<file path="src/rtl/spi_req_scheduler.sv">
// rtl/spi_req_scheduler.sv - round-robin scheduler sharing one spi_master among NUM_REQ requesters
// Define SPI_SCHED_TIMEOUT_EN to add the WAIT watchdog and the timeout_err output.
module spi_req_scheduler #(
  parameter int NUM_REQ    = 4,
  parameter int IDX_WIDTH  = 2,
  parameter int DATA_WIDTH = 16,
  parameter int CS_SETUP   = 2,
  parameter int CS_HOLD    = 2,
  parameter int TIMEOUT    = 1024
) (
  input  logic                          clk,
  input  logic                          rst,
  input  logic [NUM_REQ-1:0]            req,
  input  logic [NUM_REQ*DATA_WIDTH-1:0] req_data,
  output logic [NUM_REQ-1:0]            gnt,
  output logic [NUM_REQ-1:0]            rsp_valid,
  output logic [DATA_WIDTH-1:0]         rsp_data,
  output logic [NUM_REQ-1:0]            cs_n,
  output logic                          busy,
  output logic                          spi_start,
  output logic [DATA_WIDTH-1:0]         spi_data_in,
  input  logic                          spi_busy,
  input  logic                          spi_new_data,
  input  logic [DATA_WIDTH-1:0]         spi_data_out
`ifdef SPI_SCHED_TIMEOUT_EN
  ,
  output logic                          timeout_err
`endif
);

  localparam int CNT_MAX0 = (CS_SETUP > CS_HOLD) ? CS_SETUP : CS_HOLD;
  localparam int CNT_MAX  = (CNT_MAX0 > TIMEOUT) ? CNT_MAX0 : TIMEOUT;
  localparam int CNT_W    = $clog2(CNT_MAX + 1);

  typedef enum logic [1:0] {S_IDLE, S_SETUP, S_WAIT, S_HOLD} state_t;

  state_t                state, state_d;
  logic [CNT_W-1:0]      cnt, cnt_d;
  logic [IDX_WIDTH-1:0]  sel, sel_d;
  logic [IDX_WIDTH-1:0]  rr_ptr, rr_d, rr_next;
  logic [IDX_WIDTH-1:0]  pick;
  logic                  pick_found;
  logic [DATA_WIDTH-1:0] pick_data;
  logic [NUM_REQ-1:0]    gnt_d, rsp_valid_d, cs_n_d;
  logic [DATA_WIDTH-1:0] rsp_data_d, spi_data_d;
  logic                  spi_start_d;
`ifdef SPI_SCHED_TIMEOUT_EN
  logic                  timeout_d;
`endif

  // First requester at or after rr_ptr, wrapping past NUM_REQ-1.
  always_comb begin
    int cand;
    pick_found = 1'b0;
    pick       = '0;
    cand       = 0;
    for (int k = 0; k < NUM_REQ; k++) begin
      cand = int'(rr_ptr) + k;
      if (cand >= NUM_REQ) cand = cand - NUM_REQ;
      if (!pick_found && req[IDX_WIDTH'(cand)]) begin
        pick_found = 1'b1;
        pick       = IDX_WIDTH'(cand);
      end
    end
  end

  always_comb begin
    pick_data = '0;
    for (int i = 0; i < NUM_REQ; i++)
      if (pick == IDX_WIDTH'(i)) pick_data = req_data[i*DATA_WIDTH +: DATA_WIDTH];
  end

  assign rr_next = (sel == IDX_WIDTH'(NUM_REQ - 1)) ? '0 : sel + 1'b1;

  always_comb begin
    state_d     = state;
    cnt_d       = cnt;
    sel_d       = sel;
    rr_d        = rr_ptr;
    cs_n_d      = cs_n;
    gnt_d       = '0;
    rsp_valid_d = '0;
    rsp_data_d  = rsp_data;
    spi_start_d = 1'b0;
    spi_data_d  = spi_data_in;
`ifdef SPI_SCHED_TIMEOUT_EN
    timeout_d   = 1'b0;
`endif
    case (state)
      S_IDLE: begin
        if (pick_found && !spi_busy) begin
          sel_d      = pick;
          spi_data_d = pick_data;
          gnt_d      = NUM_REQ'(1) << pick;
          cs_n_d     = ~(NUM_REQ'(1) << pick);
          cnt_d      = '0;
          state_d    = S_SETUP;
        end
      end
      S_SETUP: begin
        if (cnt == CNT_W'(CS_SETUP - 1)) begin
          spi_start_d = 1'b1;
          cnt_d       = '0;
          state_d     = S_WAIT;
        end else begin
          cnt_d = cnt + 1'b1;
        end
      end
      S_WAIT: begin
        if (spi_new_data) begin
          rsp_data_d  = spi_data_out;
          rsp_valid_d = NUM_REQ'(1) << sel;
          cnt_d       = '0;
          state_d     = S_HOLD;
        end
`ifdef SPI_SCHED_TIMEOUT_EN
        // Watchdog abort: release the slave and move fairness on without a response.
        else if (cnt == CNT_W'(TIMEOUT - 1)) begin
          timeout_d = 1'b1;
          cs_n_d    = '1;
          rr_d      = rr_next;
          cnt_d     = '0;
          state_d   = S_IDLE;
        end else begin
          cnt_d = cnt + 1'b1;
        end
`endif
      end
      S_HOLD: begin
        if (cnt == CNT_W'(CS_HOLD - 1)) begin
          cs_n_d  = '1;
          rr_d    = rr_next;
          cnt_d   = '0;
          state_d = S_IDLE;
        end else begin
          cnt_d = cnt + 1'b1;
        end
      end
      default: state_d = S_IDLE;
    endcase
  end

  always_ff @(posedge clk) begin
    if (rst) begin
      state       <= S_IDLE;
      cnt         <= '0;
      sel         <= '0;
      rr_ptr      <= '0;
      cs_n        <= '1;
      gnt         <= '0;
      rsp_valid   <= '0;
      rsp_data    <= '0;
      spi_start   <= 1'b0;
      spi_data_in <= '0;
      busy        <= 1'b0;
`ifdef SPI_SCHED_TIMEOUT_EN
      timeout_err <= 1'b0;
`endif
    end else begin
      state       <= state_d;
      cnt         <= cnt_d;
      sel         <= sel_d;
      rr_ptr      <= rr_d;
      cs_n        <= cs_n_d;
      gnt         <= gnt_d;
      rsp_valid   <= rsp_valid_d;
      rsp_data    <= rsp_data_d;
      spi_start   <= spi_start_d;
      spi_data_in <= spi_data_d;
      busy        <= (state_d != S_IDLE);
`ifdef SPI_SCHED_TIMEOUT_EN
      timeout_err <= timeout_d;
`endif
    end
  end

endmodule

</file>
<file path="config.mk">
export PLATFORM = ihp-sg13g2
export DESIGN_NAME = spi_req_scheduler
export DESIGN_NICKNAME = d
export VERILOG_FILES = /design/src/rtl/spi_req_scheduler.sv
export SDC_FILE = /design/constraint.sdc
export NUM_CORES = 1
export LEC_CHECK = 0
export BUFFER_PORTS_ARGS = -buffer_cell sg13g2_buf_2
export CAP_MARGIN = 10
export CELL_PAD_IN_SITES_DETAIL_PLACEMENT = 0
export CELL_PAD_IN_SITES_GLOBAL_PLACEMENT = 2
export CORE_ASPECT_RATIO = 1.5
export CORE_UTILIZATION = 34
export DETAILED_ROUTE_END_ITERATION = 10
export PLACE_DENSITY_LB_ADDON = 0.1
export SLEW_MARGIN = 25
export SYNTH_ARGS = -nofsm -noshare
export SYNTH_HDL_FRONTEND = slang
export SYNTH_SLANG_ARGS = --single-unit
</file>
<file path="constraint.sdc">
create_clock -name clk -period 1.7 [get_ports clk]
set_clock_uncertainty 0.15 [all_clocks]
set_input_delay 0.085 -clock clk [delete_from_list [all_inputs] [get_ports clk]]
set_output_delay 0.085 -clock clk [all_outputs]
set_load 0.03 [all_outputs]
</file>
==> results of run 1 <==
sequential cells by signal, indices dropped and copies added (netlist names):
register / count
rsp_data: 16
rsp_valid: 4
spi_data_in: 16
gnt: 4
cs_n: 4
state: 2
cnt: 11
spi_start: 1
rr_ptr: 2
busy: 1
sel: 2
cells in the final DEF, fill, tap and decap left out, drive strengths merged:
master       synthesis  routed
buf                 25     202
dlygate4sd3          0      83
tiehi                1      63
dfrbpq              63      63
a21oi               46      46
inv                 41      42
o21ai               35      35
nor2                27      27
a221oi              18      18
a22oi               17      17
and3                17      17
nand2               12      12
nor3                11      11
xnor2                9       9
and2                 8       8
nand3                7       7
nand2b               7       7
nor4                 7       7
nand4                4       4
a21o                 3       3
or4                  2       2
nor2b                2       2
or2                  2       2
mux2                 2       2
nand3b               1       1
or3                  1       1
xor2                 1       1
final timing paths:
path / from / endpoint / slack, ns / depth (start not counted)
hold / removal: req[3] / gnt[3] / 0.02 / 4
setup reg to reg: rr_ptr[0] / spi_data_in[6] / 0.06 / 8
hold reg to reg: rsp_data[7] / rsp_data[7] / 0.16 / 2
setup / recovery: rr_ptr[0] / spi_data_in[6] / 0.06 / 8
worst register-to-register path, stage by stage (launching register included):
cell           delay [ns]
dfrbpq_2             0.21
nand2b_2             0.11
nand4_1              0.14
buf_2                0.15
buf_2                0.12
and3_1               0.10
o21ai_1              0.08
dlygate4sd3_1        0.39
a21oi_1              0.06
power by group:
group	switching (mW)	total (mW)	internal, mW
Combinational	0.249	0.507	0.257
Sequential	0.0234	2.10	2.07
Clock	0.534	1.94	1.41
Total	0.807	4.54	3.74
kinds of logic after synthesis:
group | synth area share
flops | 0.515
mux | 0.00606
compound gates | 0.203
buf+inv | 0.0754
other cells | 0.00121
simple gates | 0.174
xor+xnor | 0.0242
area by class of cell:
type	instances	area, µm²
fill	916	7190
inverter	41	225
timing repair buffer	268	2960
tie	63	457
clock buffer	17	749
clock inverter	1	5.44
multi-input combinational	239	2470
sequential	63	3090
per-layer routing:
metal | vias to the layer above | wire length (µm)
Metal5 | - | 0
Metal4 | 0 | 423
Metal3 | 76 | 6500
Metal2 | 1583 | 9750
Metal1 | 1935 | -
repair_timing:
item	in CTS	in global routing
endpoints found under the setup margin	0	7
hold buffers	83	0
setup buffers	0	11
endpoints found under the hold margin	37	0
resized for setup	0	14
==> run_summary.xml, run 1 <==
<?xml version="1.0" encoding="UTF-8"?>
<metrics>
  <group name="floorplanning">
    <metric name="floorplan.initialDensity" unit="">0.349</metric>
    <metric name="rows" unit="">42</metric>
    <metric name="die_w" unit="µm">143</metric>
    <metric name="core" unit="µm²">17100</metric>
    <metric name="tap_cells" unit="">0</metric>
    <metric name="die_h" unit="µm">198</metric>
    <metric name="boundaryPins" unit="">134</metric>
    <metric name="die_area" unit="µm²">28300</metric>
  </group>
  <group name="synth">
    <metric name="commonest_cells_in_the_netlist" unit="">dfrbpq_1, a21oi_1, inv_1</metric>
    <metric name="synth_top_cell_by_area" unit="">dfrbpq_1</metric>
    <metric name="syn-mean-instance-area" unit="µm²">16.2</metric>
    <metric name="postSynthCellCount" unit="">369</metric>
    <metric name="mappedNetlistArea" unit="µm²">5990</metric>
    <metric name="synth_top_cell_area_share" unit="">0.515</metric>
    <metric name="yosys.cell_count.top_type" unit="">dfrbpq_1</metric>
    <metric name="synthesis.yosys.warnings" unit="">1</metric>
    <metric name="synth.top_cells.by_area" unit="">dfrbpq_1, a21oi_1, o21ai_1, a221oi_1, inv_1</metric>
    <metric name="synth_seq_cells" unit="">63</metric>
    <metric name="yosys_most_used_dff" unit="">dfrbpq_1</metric>
    <metric name="synth_cell_type_count" unit="">33</metric>
    <metric name="synth.yosys.seq_area_share" unit="">0.515</metric>
  </group>
  <group name="cells_and_area">
    <metric name="utilization" unit="">0.581</metric>
    <metric name="post_route_cells_drive_above_1_share" unit="">0.246</metric>
    <metric name="antenna-diode-count" unit="">0</metric>
    <metric name="layout.nets" unit="">781</metric>
    <metric name="final_cell_area" unit="µm²">9950</metric>
    <metric name="fin_cells" unit="">692</metric>
    <metric name="layout-area-overhead-vs-synth" unit="%">66.1</metric>
  </group>
  <group name="timing">
    <metric name="worst-slew-pin-transition" unit="ns">0.265</metric>
    <metric name="finalSetupTns" unit="ns">0</metric>
    <metric name="report.final.hold_viol_count" unit="">0</metric>
    <metric name="fin_hold_ws" unit="ns">0.0166</metric>
    <metric name="setup_viol" unit="">0</metric>
    <metric name="period_share" unit="">0.967</metric>
    <metric name="fanout_violations" unit="">1</metric>
    <metric name="maxClockFrequency" unit="MHz">608</metric>
    <metric name="slew_headroom" unit="">0.894</metric>
    <metric name="finalWorstPathRequiredPeriod" unit="ns">1.64</metric>
    <metric name="fin_ws" unit="ns">0.0556</metric>
    <metric name="report.final.slew_viol_count" unit="">0</metric>
  </group>
  <group name="setup_path">
    <metric name="highest_cell_delay_on_the_worst_timing_path" unit="ns">0.39</metric>
    <metric name="timing.critical_path.from_type" unit="">flop</metric>
    <metric name="critPathMaxFanout" unit="">6</metric>
    <metric name="critical-path-top-cell-by-count" unit="">buf_2</metric>
    <metric name="required_time_of_the_worst_setup_path" unit="ns">1.72</metric>
    <metric name="timing.critical_path.to_type" unit="">flop</metric>
    <metric name="timing.critical_path.buf_inv" unit="">3</metric>
    <metric name="critical_path.slowest_cell" unit="">dlygate4sd3_1</metric>
    <metric name="worst-setup-path-type" unit="">reg2reg</metric>
    <metric name="critical_path_arrival" unit="ns">1.66</metric>
    <metric name="crit_path_cell_trace" unit="">nand2b_2 &gt; nand4_1 &gt; buf_2 &gt; buf_2 &gt; and3_1 &gt; o21ai_1 &gt; dlygate4sd3_1 &gt; a21oi_1</metric>
    <metric name="worst_path_dominant_cell_family" unit="">buffers and inverters</metric>
  </group>
  <group name="drt">
    <metric name="drtAntennaViolNets" unit="">0</metric>
    <metric name="detail_route.wl_per_cell" unit="µm">24.1</metric>
    <metric name="via_per_inst" unit="">5.19</metric>
    <metric name="detailedRoute.firstPassIterationCount" unit="">4</metric>
    <metric name="drc" unit="">0</metric>
    <metric name="detail_route.iter0.violations" unit="">153</metric>
    <metric name="drt-total-wl" unit="µm">16700</metric>
    <metric name="num_vias" unit="">3594</metric>
  </group>
  <group name="clock_tree">
    <metric name="clkLatencyLatePin" unit="ns">0.29</metric>
    <metric name="clock_tree.buffer_depth" unit="">2</metric>
    <metric name="htree_num_levels" unit="">4</metric>
    <metric name="tritoncts_buffer_count" unit="">17</metric>
    <metric name="tritoncts" unit="">done</metric>
    <metric name="path_clk_slew" unit="ns">0.03</metric>
    <metric name="cts.root.buffer_cell" unit="">buf_8</metric>
    <metric name="cts_sinks" unit="">63</metric>
  </group>
  <group name="pwr">
    <metric name="worst_ir_drop_vdd" unit="mV">7.45</metric>
    <metric name="total_power" unit="mW">4.54</metric>
    <metric name="power_density" unit="nW/µm²">456</metric>
    <metric name="leakagePower" unit="nW">530</metric>
  </group>
  <group name="run_status">
    <metric name="status" unit="">complete, but fails checks</metric>
    <metric name="violations" unit="">fanout limit</metric>
  </group>
  <group name="placement">
    <metric name="placedCellCount" unit="">580</metric>
    <metric name="place.gp.congestion" unit="">0.544</metric>
    <metric name="detailedPlace.worstSlack" unit="ns">0.263</metric>
    <metric name="dpl_wire_length" unit="µm">12600</metric>
    <metric name="placement.io_buffers" unit="">133</metric>
    <metric name="placed_area" unit="µm²">7720</metric>
  </group>
  <group name="global_route">
    <metric name="metal2_usage" unit="">0.219</metric>
    <metric name="grt_pass1_vias" unit="">3702</metric>
    <metric name="global_route_wire_length_before_repair" unit="µm">25000</metric>
    <metric name="grt-busiest-layer" unit="">Metal2</metric>
    <metric name="initial_antenna_violation_count" unit="">0</metric>
    <metric name="gr-usage-metal3" unit="">0.111</metric>
    <metric name="metal4_usage" unit="">0</metric>
    <metric name="grt_overflow" unit="">0</metric>
    <metric name="grt_max_degree" unit="">17</metric>
    <metric name="globalRouteTotalUtil" unit="">0.0799</metric>
  </group>
  <group name="hold_path">
    <metric name="hold_path.class" unit="">in2reg</metric>
  </group>
  <group name="flow_run">
    <metric name="max_cap_viol_count" unit="">0</metric>
  </group>
</metrics>
No activity file was read; power rests on OpenSTA's default activity.
==> run 2: changes to the inputs <==
- ABC_AREA: not set -> 1
- BUFFER_PORTS_ARGS: -buffer_cell sg13g2_buf_2 -> -buffer_cell sg13g2_buf_1
- CORE_UTILIZATION: 34 -> 33
==> run_summary.xml, run 2 <==
<?xml version="1.0" encoding="UTF-8"?>
<metrics>
  <group name="synth">
    <metric name="commonest_cells_in_the_netlist" unit="">nand2_1, dfrbpq_1, inv_1</metric>
    <metric name="synth_top_cell_area_share" unit="">0.476</metric>
    <metric name="synth.top_cells.by_area" unit="">dfrbpq_1, nand2_1, nand3_1, o21ai_1, nor2_1</metric>
    <metric name="synth_seq_cells" unit="">63</metric>
    <metric name="syn-mean-instance-area" unit="µm²">13.5</metric>
    <metric name="synth.yosys.seq_area_share" unit="">0.476</metric>
    <metric name="synth_top_cell_by_area" unit="">dfrbpq_1</metric>
    <metric name="mappedNetlistArea" unit="µm²">6480</metric>
    <metric name="postSynthCellCount" unit="">479</metric>
    <metric name="yosys_most_used_dff" unit="">dfrbpq_1</metric>
    <metric name="synthesis.yosys.warnings" unit="">1</metric>
    <metric name="yosys.cell_count.top_type" unit="">nand2_1</metric>
    <metric name="synth_cell_type_count" unit="">27</metric>
  </group>
  <group name="clock_tree">
    <metric name="cts.root.buffer_cell" unit="">buf_8</metric>
    <metric name="clock_tree.buffer_depth" unit="">2</metric>
    <metric name="htree_num_levels" unit="">4</metric>
    <metric name="tritoncts_buffer_count" unit="">17</metric>
    <metric name="clkLatencyLatePin" unit="ns">0.29</metric>
    <metric name="path_clk_slew" unit="ns">0.03</metric>
    <metric name="tritoncts" unit="">done</metric>
    <metric name="cts_sinks" unit="">63</metric>
  </group>
  <group name="cells_and_area">
    <metric name="final_cell_area" unit="µm²">10400</metric>
    <metric name="utilization" unit="">0.538</metric>
    <metric name="top_regs" unit="">rsp_data: 16 flops, spi_data_in: 16 flops, cnt: 11 flops</metric>
    <metric name="layout.nets" unit="">890</metric>
    <metric name="fill_cells" unit="">1143</metric>
    <metric name="layout-area-overhead-vs-synth" unit="%">60.7</metric>
    <metric name="layout.cells.most_common" unit="">buf_1</metric>
    <metric name="layout_common_cells" unit="">buf_1, nand2_1, dlygate4sd3_1, tiehi, dfrbpq_1</metric>
    <metric name="fin_cells" unit="">801</metric>
    <metric name="post_route_cells_drive_above_1_share" unit="">0.0849</metric>
    <metric name="antenna-diode-count" unit="">0</metric>
  </group>
  <group name="setup_path">
    <metric name="timing.critical_path.buf_inv" unit="">4</metric>
    <metric name="critPathMaxFanout" unit="">8</metric>
    <metric name="worst_path_dominant_cell_family" unit="">simple AND/OR/NAND/NOR gates</metric>
    <metric name="critical_path_arrival" unit="ns">1.58</metric>
    <metric name="crit_path_cell_trace" unit="">buf_8 &gt; inv_4 &gt; nand2_1 &gt; nand2_2 &gt; nor2_2 &gt; o21ai_1 &gt; nand3_1 &gt; buf_8 &gt; nor2_2 &gt; buf_4 &gt; nand2_1 &gt; nand2_1 &gt; nor3_1 &gt; nor2_1</metric>
    <metric name="critical-path-top-cell-by-count" unit="">nand2_1</metric>
    <metric name="highest_cell_delay_on_the_worst_timing_path" unit="ns">0.20</metric>
    <metric name="regToRegSetupSlack" unit="ns">0.13</metric>
    <metric name="worst-setup-path-type" unit="">reg2reg</metric>
    <metric name="critical_path.slowest_cell" unit="">dfrbpq_2</metric>
    <metric name="timing.critical_path.to_type" unit="">flop</metric>
    <metric name="required_time_of_the_worst_setup_path" unit="ns">1.72</metric>
    <metric name="timing.critical_path.from_type" unit="">flop</metric>
  </group>
  <group name="pwr">
    <metric name="total_power" unit="mW">4.70</metric>
    <metric name="share_comb_of_total_power" unit="">0.134</metric>
    <metric name="power_density" unit="nW/µm²">451</metric>
    <metric name="power_frac_seq" unit="">0.452</metric>
    <metric name="share_clk_of_total_power" unit="">0.414</metric>
    <metric name="leakagePower" unit="nW">627</metric>
    <metric name="power.net_switching" unit="mW">0.901</metric>
    <metric name="netSwitchingFraction" unit="">0.192</metric>
    <metric name="worst_ir_drop_vdd" unit="mV">18.9</metric>
    <metric name="p_int" unit="mW">3.79</metric>
  </group>
  <group name="drt">
    <metric name="num_vias" unit="">3927</metric>
    <metric name="metal4_wl" unit="µm">314</metric>
    <metric name="routedLengthmetal2" unit="µm">9930</metric>
    <metric name="metal3_length" unit="µm">7210</metric>
    <metric name="drc" unit="">0</metric>
    <metric name="via_per_inst" unit="">4.90</metric>
    <metric name="drtAntennaViolNets" unit="">0</metric>
    <metric name="detail_route.iter0.violations" unit="">176</metric>
    <metric name="drt-total-wl" unit="µm">17500</metric>
    <metric name="detailedRoute.firstPassIterationCount" unit="">4</metric>
    <metric name="detail_route.wl_per_cell" unit="µm">21.8</metric>
  </group>
  <group name="floorplanning">
    <metric name="die_w" unit="µm">149</metric>
    <metric name="tap_cells" unit="">0</metric>
    <metric name="rows" unit="">45</metric>
    <metric name="die_area" unit="µm²">30900</metric>
    <metric name="die_h" unit="µm">207</metric>
    <metric name="boundaryPins" unit="">134</metric>
    <metric name="core" unit="µm²">19400</metric>
    <metric name="floorplan.initialDensity" unit="">0.335</metric>
  </group>
  <group name="timing">
    <metric name="setup_repair_after_global_routing_missed_its_margin" unit="">yes</metric>
    <metric name="report.final.slew_viol_count" unit="">0</metric>
    <metric name="period_share" unit="">0.923</metric>
    <metric name="fanout_violations" unit="">1</metric>
    <metric name="slew_headroom" unit="">0.900</metric>
    <metric name="maxClockFrequency" unit="MHz">638</metric>
    <metric name="report.final.hold_viol_count" unit="">0</metric>
    <metric name="finalWorstPathRequiredPeriod" unit="ns">1.57</metric>
    <metric name="worst-slew-pin-transition" unit="ns">0.251</metric>
    <metric name="finalSetupTns" unit="ns">0</metric>
    <metric name="setup_viol" unit="">0</metric>
  </group>
  <group name="global_route">
    <metric name="grt_pass1_vias" unit="">4247</metric>
    <metric name="grt_overflow" unit="">0</metric>
    <metric name="globalRouteTotalUtil" unit="">0.0799</metric>
    <metric name="global_route_wire_length_before_repair" unit="µm">27700</metric>
    <metric name="initial_antenna_violation_count" unit="">0</metric>
    <metric name="grt_max_degree" unit="">17</metric>
  </group>
  <group name="run_status">
    <metric name="status" unit="">complete, but fails checks</metric>
    <metric name="violations" unit="">fanout limit</metric>
  </group>
  <group name="placement">
    <metric name="dpl_wire_length" unit="µm">13600</metric>
    <metric name="place.gp.congestion" unit="">0.581</metric>
    <metric name="placedCellCount" unit="">698</metric>
    <metric name="placement.io_buffers" unit="">133</metric>
    <metric name="placed_area" unit="µm²">8190</metric>
  </group>
  <group name="flow_run">
    <metric name="max_cap_viol_count" unit="">0</metric>
  </group>
  <group name="hold_path">
    <metric name="hold_path.class" unit="">in2reg</metric>
  </group>
</metrics>
==> run 2: cell types whose count changed after synthesis, moves of 12 or more <==
cell / delta
a221oi_1: -17
a22oi_1: -16
nand3_1: +44
nand2_1: +93
inv_1: +12
nor3_1: +25
nor2_1: +24
nor2b_1: +13
a21oi_1: -28
and3_1: -17
==> run 2: worst register-to-register path: stages (launching register included) <==
cell,delay [ns]
dfrbpq_2,0.20
buf_8,0.09
inv_4,0.04
nand2_1,0.06
nand2_2,0.05
nor2_2,0.05
o21ai_1,0.13
nand3_1,0.14
buf_8,0.12
nor2_2,0.08
buf_4,0.14
nand2_1,0.06
nand2_1,0.04
nor3_1,0.04
nor2_1,0.06
==> run 2: logic make-up after synthesis <==
logic type | share of synthesized area
buf+inv | 0.0814
xor+xnor | 0.0112
simple gates | 0.341
flops | 0.476
other cells | 0.00112
compound gates | 0.0898
==> run 2: per-layer routing <==
metal	track usage	part of all wire
Metal5	0	0
Metal4	0.000880	0.018
Metal3	0.118	0.41
Metal2	0.210	0.57
==> run 2: timing repair <==
item / in CTS / in global routing
endpoints found under the setup margin: 0 / 31
hold buffers: 82 / 0
hold endpoints to repair: 40 / 0
gates resized for setup: 0 / 22
setup buffers: 0 / 3
==> run 2: path summary, 6_finish.rpt <==
path,from,endpoint,cells past startpoint
max reg2reg,rr_ptr[0],spi_data_in[11],14
min,spi_busy,cnt[4],5
min reg2reg,cnt[2],cnt[2],2
max,rr_ptr[0],spi_data_in[11],14
==> run 2: final cells by class <==
type                    count  area (µm²)  share of cell area
flip-flops and latches     63        3090               0.296
multi-input cells         339        2930               0.281
repair buffers            263        2880               0.277
clock buffers              17         749              0.0719
tie cells                  63         457              0.0439
inverters                  55         307              0.0294
clock inverters             1        5.44            0.000522
==> run 2: power by group through the flow <==
stage | logic, mW | clock network (mW) | registers, mW
floorplan | 0.244 | 0 | 2.19
global placement | 0.496 | 0 | 2.14
detailed placement | 0.498 | 0 | 2.14
CTS | 0.615 | 1.98 | 2.12
global route | 0.698 | 2.04 | 2.13
finish | 0.627 | 1.95 | 2.12
==> run 2: metrics by stage <==
step | hold slack [ns] | setup WS, ns
global route | 0.157 | -0.0163
global placement | 0.0967 | 0.0577
floorplan | 0.0344 | 0.248
detailed placement | 0.106 | 0.0406
CTS | 0.120 | 0.0225
finish | 0.129 | 0.132
==> run 3: changes to the inputs <==
- ABC_AREA: 1 -> not set
- CORE_UTILIZATION: 33 -> 34
==> run_summary.xml, run 3 (same netlist as run 1, synthesis figures left out) <==
<?xml version="1.0" encoding="UTF-8"?>
<metrics>
  <group name="timing">
    <metric name="worst-slew-pin-transition" unit="ns">0.284</metric>
    <metric name="setup_viol" unit="">0</metric>
    <metric name="report.final.hold_viol_count" unit="">0</metric>
    <metric name="period_share" unit="">0.919</metric>
    <metric name="slew_headroom" unit="">0.887</metric>
    <metric name="setup_repair_after_global_routing_missed_its_margin" unit="">no</metric>
    <metric name="maxClockFrequency" unit="MHz">640</metric>
    <metric name="fanout_violations" unit="">1</metric>
    <metric name="report.final.slew_viol_count" unit="">0</metric>
    <metric name="finalSetupTns" unit="ns">0</metric>
    <metric name="finalWorstPathRequiredPeriod" unit="ns">1.56</metric>
  </group>
  <group name="clock_tree">
    <metric name="tritoncts" unit="">done</metric>
    <metric name="tritoncts_buffer_count" unit="">17</metric>
    <metric name="path_clk_slew" unit="ns">0.03</metric>
    <metric name="cts.root.buffer_cell" unit="">buf_8</metric>
    <metric name="clock_tree.buffer_depth" unit="">2</metric>
    <metric name="clkLatencyLatePin" unit="ns">0.30</metric>
    <metric name="ctsResizeCount" unit="">0</metric>
    <metric name="cts_sinks" unit="">63</metric>
    <metric name="htree_num_levels" unit="">4</metric>
  </group>
  <group name="drt">
    <metric name="detail_route.iter0.violations" unit="">243</metric>
    <metric name="drtAntennaViolNets" unit="">0</metric>
    <metric name="drc" unit="">0</metric>
    <metric name="metal3_length" unit="µm">6480</metric>
    <metric name="routedLengthmetal2" unit="µm">9600</metric>
    <metric name="detail_route.wl_per_cell" unit="µm">24.4</metric>
    <metric name="detailedRoute.firstPassIterationCount" unit="">4</metric>
    <metric name="drt-total-wl" unit="µm">16600</metric>
    <metric name="num_vias" unit="">3560</metric>
    <metric name="via_per_inst" unit="">5.23</metric>
    <metric name="metal4_wl" unit="µm">548</metric>
    <metric name="top_layer" unit="">Metal4</metric>
  </group>
  <group name="pwr">
    <metric name="power_density" unit="nW/µm²">469</metric>
    <metric name="leakagePower" unit="nW">537</metric>
    <metric name="worst_ir_drop_vdd" unit="mV">4.21</metric>
    <metric name="total_power" unit="mW">4.50</metric>
  </group>
  <group name="placement">
    <metric name="dpl_wire_length" unit="µm">12600</metric>
    <metric name="placement.io_buffers" unit="">133</metric>
    <metric name="place.gp.congestion" unit="">0.541</metric>
    <metric name="placedCellCount" unit="">580</metric>
  </group>
  <group name="setup_path">
    <metric name="timing.critical_path.buf_inv" unit="">2</metric>
    <metric name="timing.critical_path.to_type" unit="">flop</metric>
    <metric name="timing.critical_path.from_type" unit="">flop</metric>
    <metric name="critical-path-top-cell-by-count" unit="">a21oi_1</metric>
    <metric name="worst-setup-path-type" unit="">reg2reg</metric>
    <metric name="highest_cell_delay_on_the_worst_timing_path" unit="ns">0.41</metric>
    <metric name="crit_path_cell_trace" unit="">inv_1 &gt; a21o_1 &gt; a21oi_1 &gt; a221oi_1 &gt; dlygate4sd3_1 &gt; a21oi_1</metric>
    <metric name="critPathMaxFanout" unit="">8</metric>
    <metric name="worst_path_dominant_cell_family" unit="">buffers and inverters</metric>
    <metric name="critical_path_arrival" unit="ns">1.58</metric>
    <metric name="required_time_of_the_worst_setup_path" unit="ns">1.71</metric>
    <metric name="critical_path.slowest_cell" unit="">dlygate4sd3_1</metric>
  </group>
  <group name="global_route">
    <metric name="globalRouteTotalUtil" unit="">0.0814</metric>
    <metric name="grt_max_degree" unit="">17</metric>
    <metric name="global_route_wire_length_before_repair" unit="µm">25500</metric>
    <metric name="initial_antenna_violation_count" unit="">0</metric>
    <metric name="grt_overflow" unit="">0</metric>
    <metric name="grt_pass1_vias" unit="">3785</metric>
  </group>
  <group name="cells_and_area">
    <metric name="layout-area-overhead-vs-synth" unit="%">60.0</metric>
    <metric name="layout.cells.most_common" unit="">buf_1</metric>
    <metric name="post_route_cells_drive_above_1_share" unit="">0.0367</metric>
    <metric name="utilization" unit="">0.559</metric>
    <metric name="top_regs" unit="">rsp_data: 16 flops, spi_data_in: 16 flops, cnt: 11 flops</metric>
    <metric name="antenna-diode-count" unit="">0</metric>
    <metric name="layout.nets" unit="">770</metric>
    <metric name="layout_common_cells" unit="">buf_1, dlygate4sd3_1, dfrbpq_1, tiehi, a21oi_1</metric>
    <metric name="fin_cells" unit="">681</metric>
  </group>
  <group name="floorplanning">
    <metric name="die_area" unit="µm²">28300</metric>
    <metric name="die_w" unit="µm">143</metric>
    <metric name="rows" unit="">42</metric>
    <metric name="tap_cells" unit="">0</metric>
    <metric name="floorplan.initialDensity" unit="">0.349</metric>
    <metric name="core" unit="µm²">17100</metric>
    <metric name="boundaryPins" unit="">134</metric>
    <metric name="die_h" unit="µm">198</metric>
  </group>
  <group name="flow_run">
    <metric name="max_cap_viol_count" unit="">0</metric>
  </group>
  <group name="hold_path">
    <metric name="hold_path.class" unit="">in2reg</metric>
  </group>
  <group name="run_status">
    <metric name="status" unit="">complete, but fails checks</metric>
    <metric name="violations" unit="">fanout limit</metric>
  </group>
</metrics>
[run 3: cell types whose count changed in the layout (fill, tap and decap cells not counted), moves of 9 or more]
cell and change:
nand2_1 -84, nand3_1 -44, a21oi_1 +28, nor3_1 -23, nor2_1 -19, a221oi_1 +17, and3_1 +17, a22oi_1 +16
buf_1 +15, inv_1 -12, nor2b_1 -12, nand2_2 -11, buf_8 -10, nor2_2 -9
[run 3: power by group]
part           switching, mW  internal (mW)
Clock                  0.533           1.41
Sequential            0.0229           2.07
Combinational          0.242          0.222
Total                  0.798           3.70
[run 3: final timing paths]
kind / startpoint / end / slack [ns] / cells after the start
worst max-delay path: rr_ptr[1] / spi_data_in[10] / 0.14 / 6
worst max register to register: rr_ptr[1] / spi_data_in[10] / 0.14 / 6
worst min register to register: rsp_data[6] / rsp_data[6] / 0.16 / 2
worst min-delay path: req_data[56] / spi_data_in[8] / 0.004 / 5
[run 3: tightest hold or removal path: cells and delay by family]
kind                   cells  cell delay [ns]
AOI/OAI and AO/OA          3             0.22
buffers and inverters      2             0.11
[run 3: routing by layer]
| layer | track usage | up-vias |
|---|---|---|
| Metal1 | - | 1925 |
| Metal2 | 0.222 | 1556 |
| Metal3 | 0.113 | 79 |
| Metal4 | 0.00110 | 0 |
| Metal5 | 0 | - |
[run 3: stage by stage]
step,hold slack [ns],setup slack (ns),cell area (µm²)
floorplan,0.0458,0.537,6440
global placement,0.106,0.259,7500
detailed placement,0.111,0.243,7500
CTS,0.0131,0.0388,9570
global route,0.0473,0.00278,9590
finish,0.00364,0.138,9590
[run 3: cell type report]
type,count,area (µm²)
clock buffers,17,749
multi-input cells,239,2450
repair buffers,257,2620
flip-flops and latches,63,3090
clock inverters,1,5.44
tie cells,63,457
inverters,41,223
fillers,956,7560
[run 3: repair_timing]
action,in CTS,in global routing
setup buffers,0,2
hold buffers,81,0
endpoints found under the setup margin,0,1
hold endpoints to repair,35,0
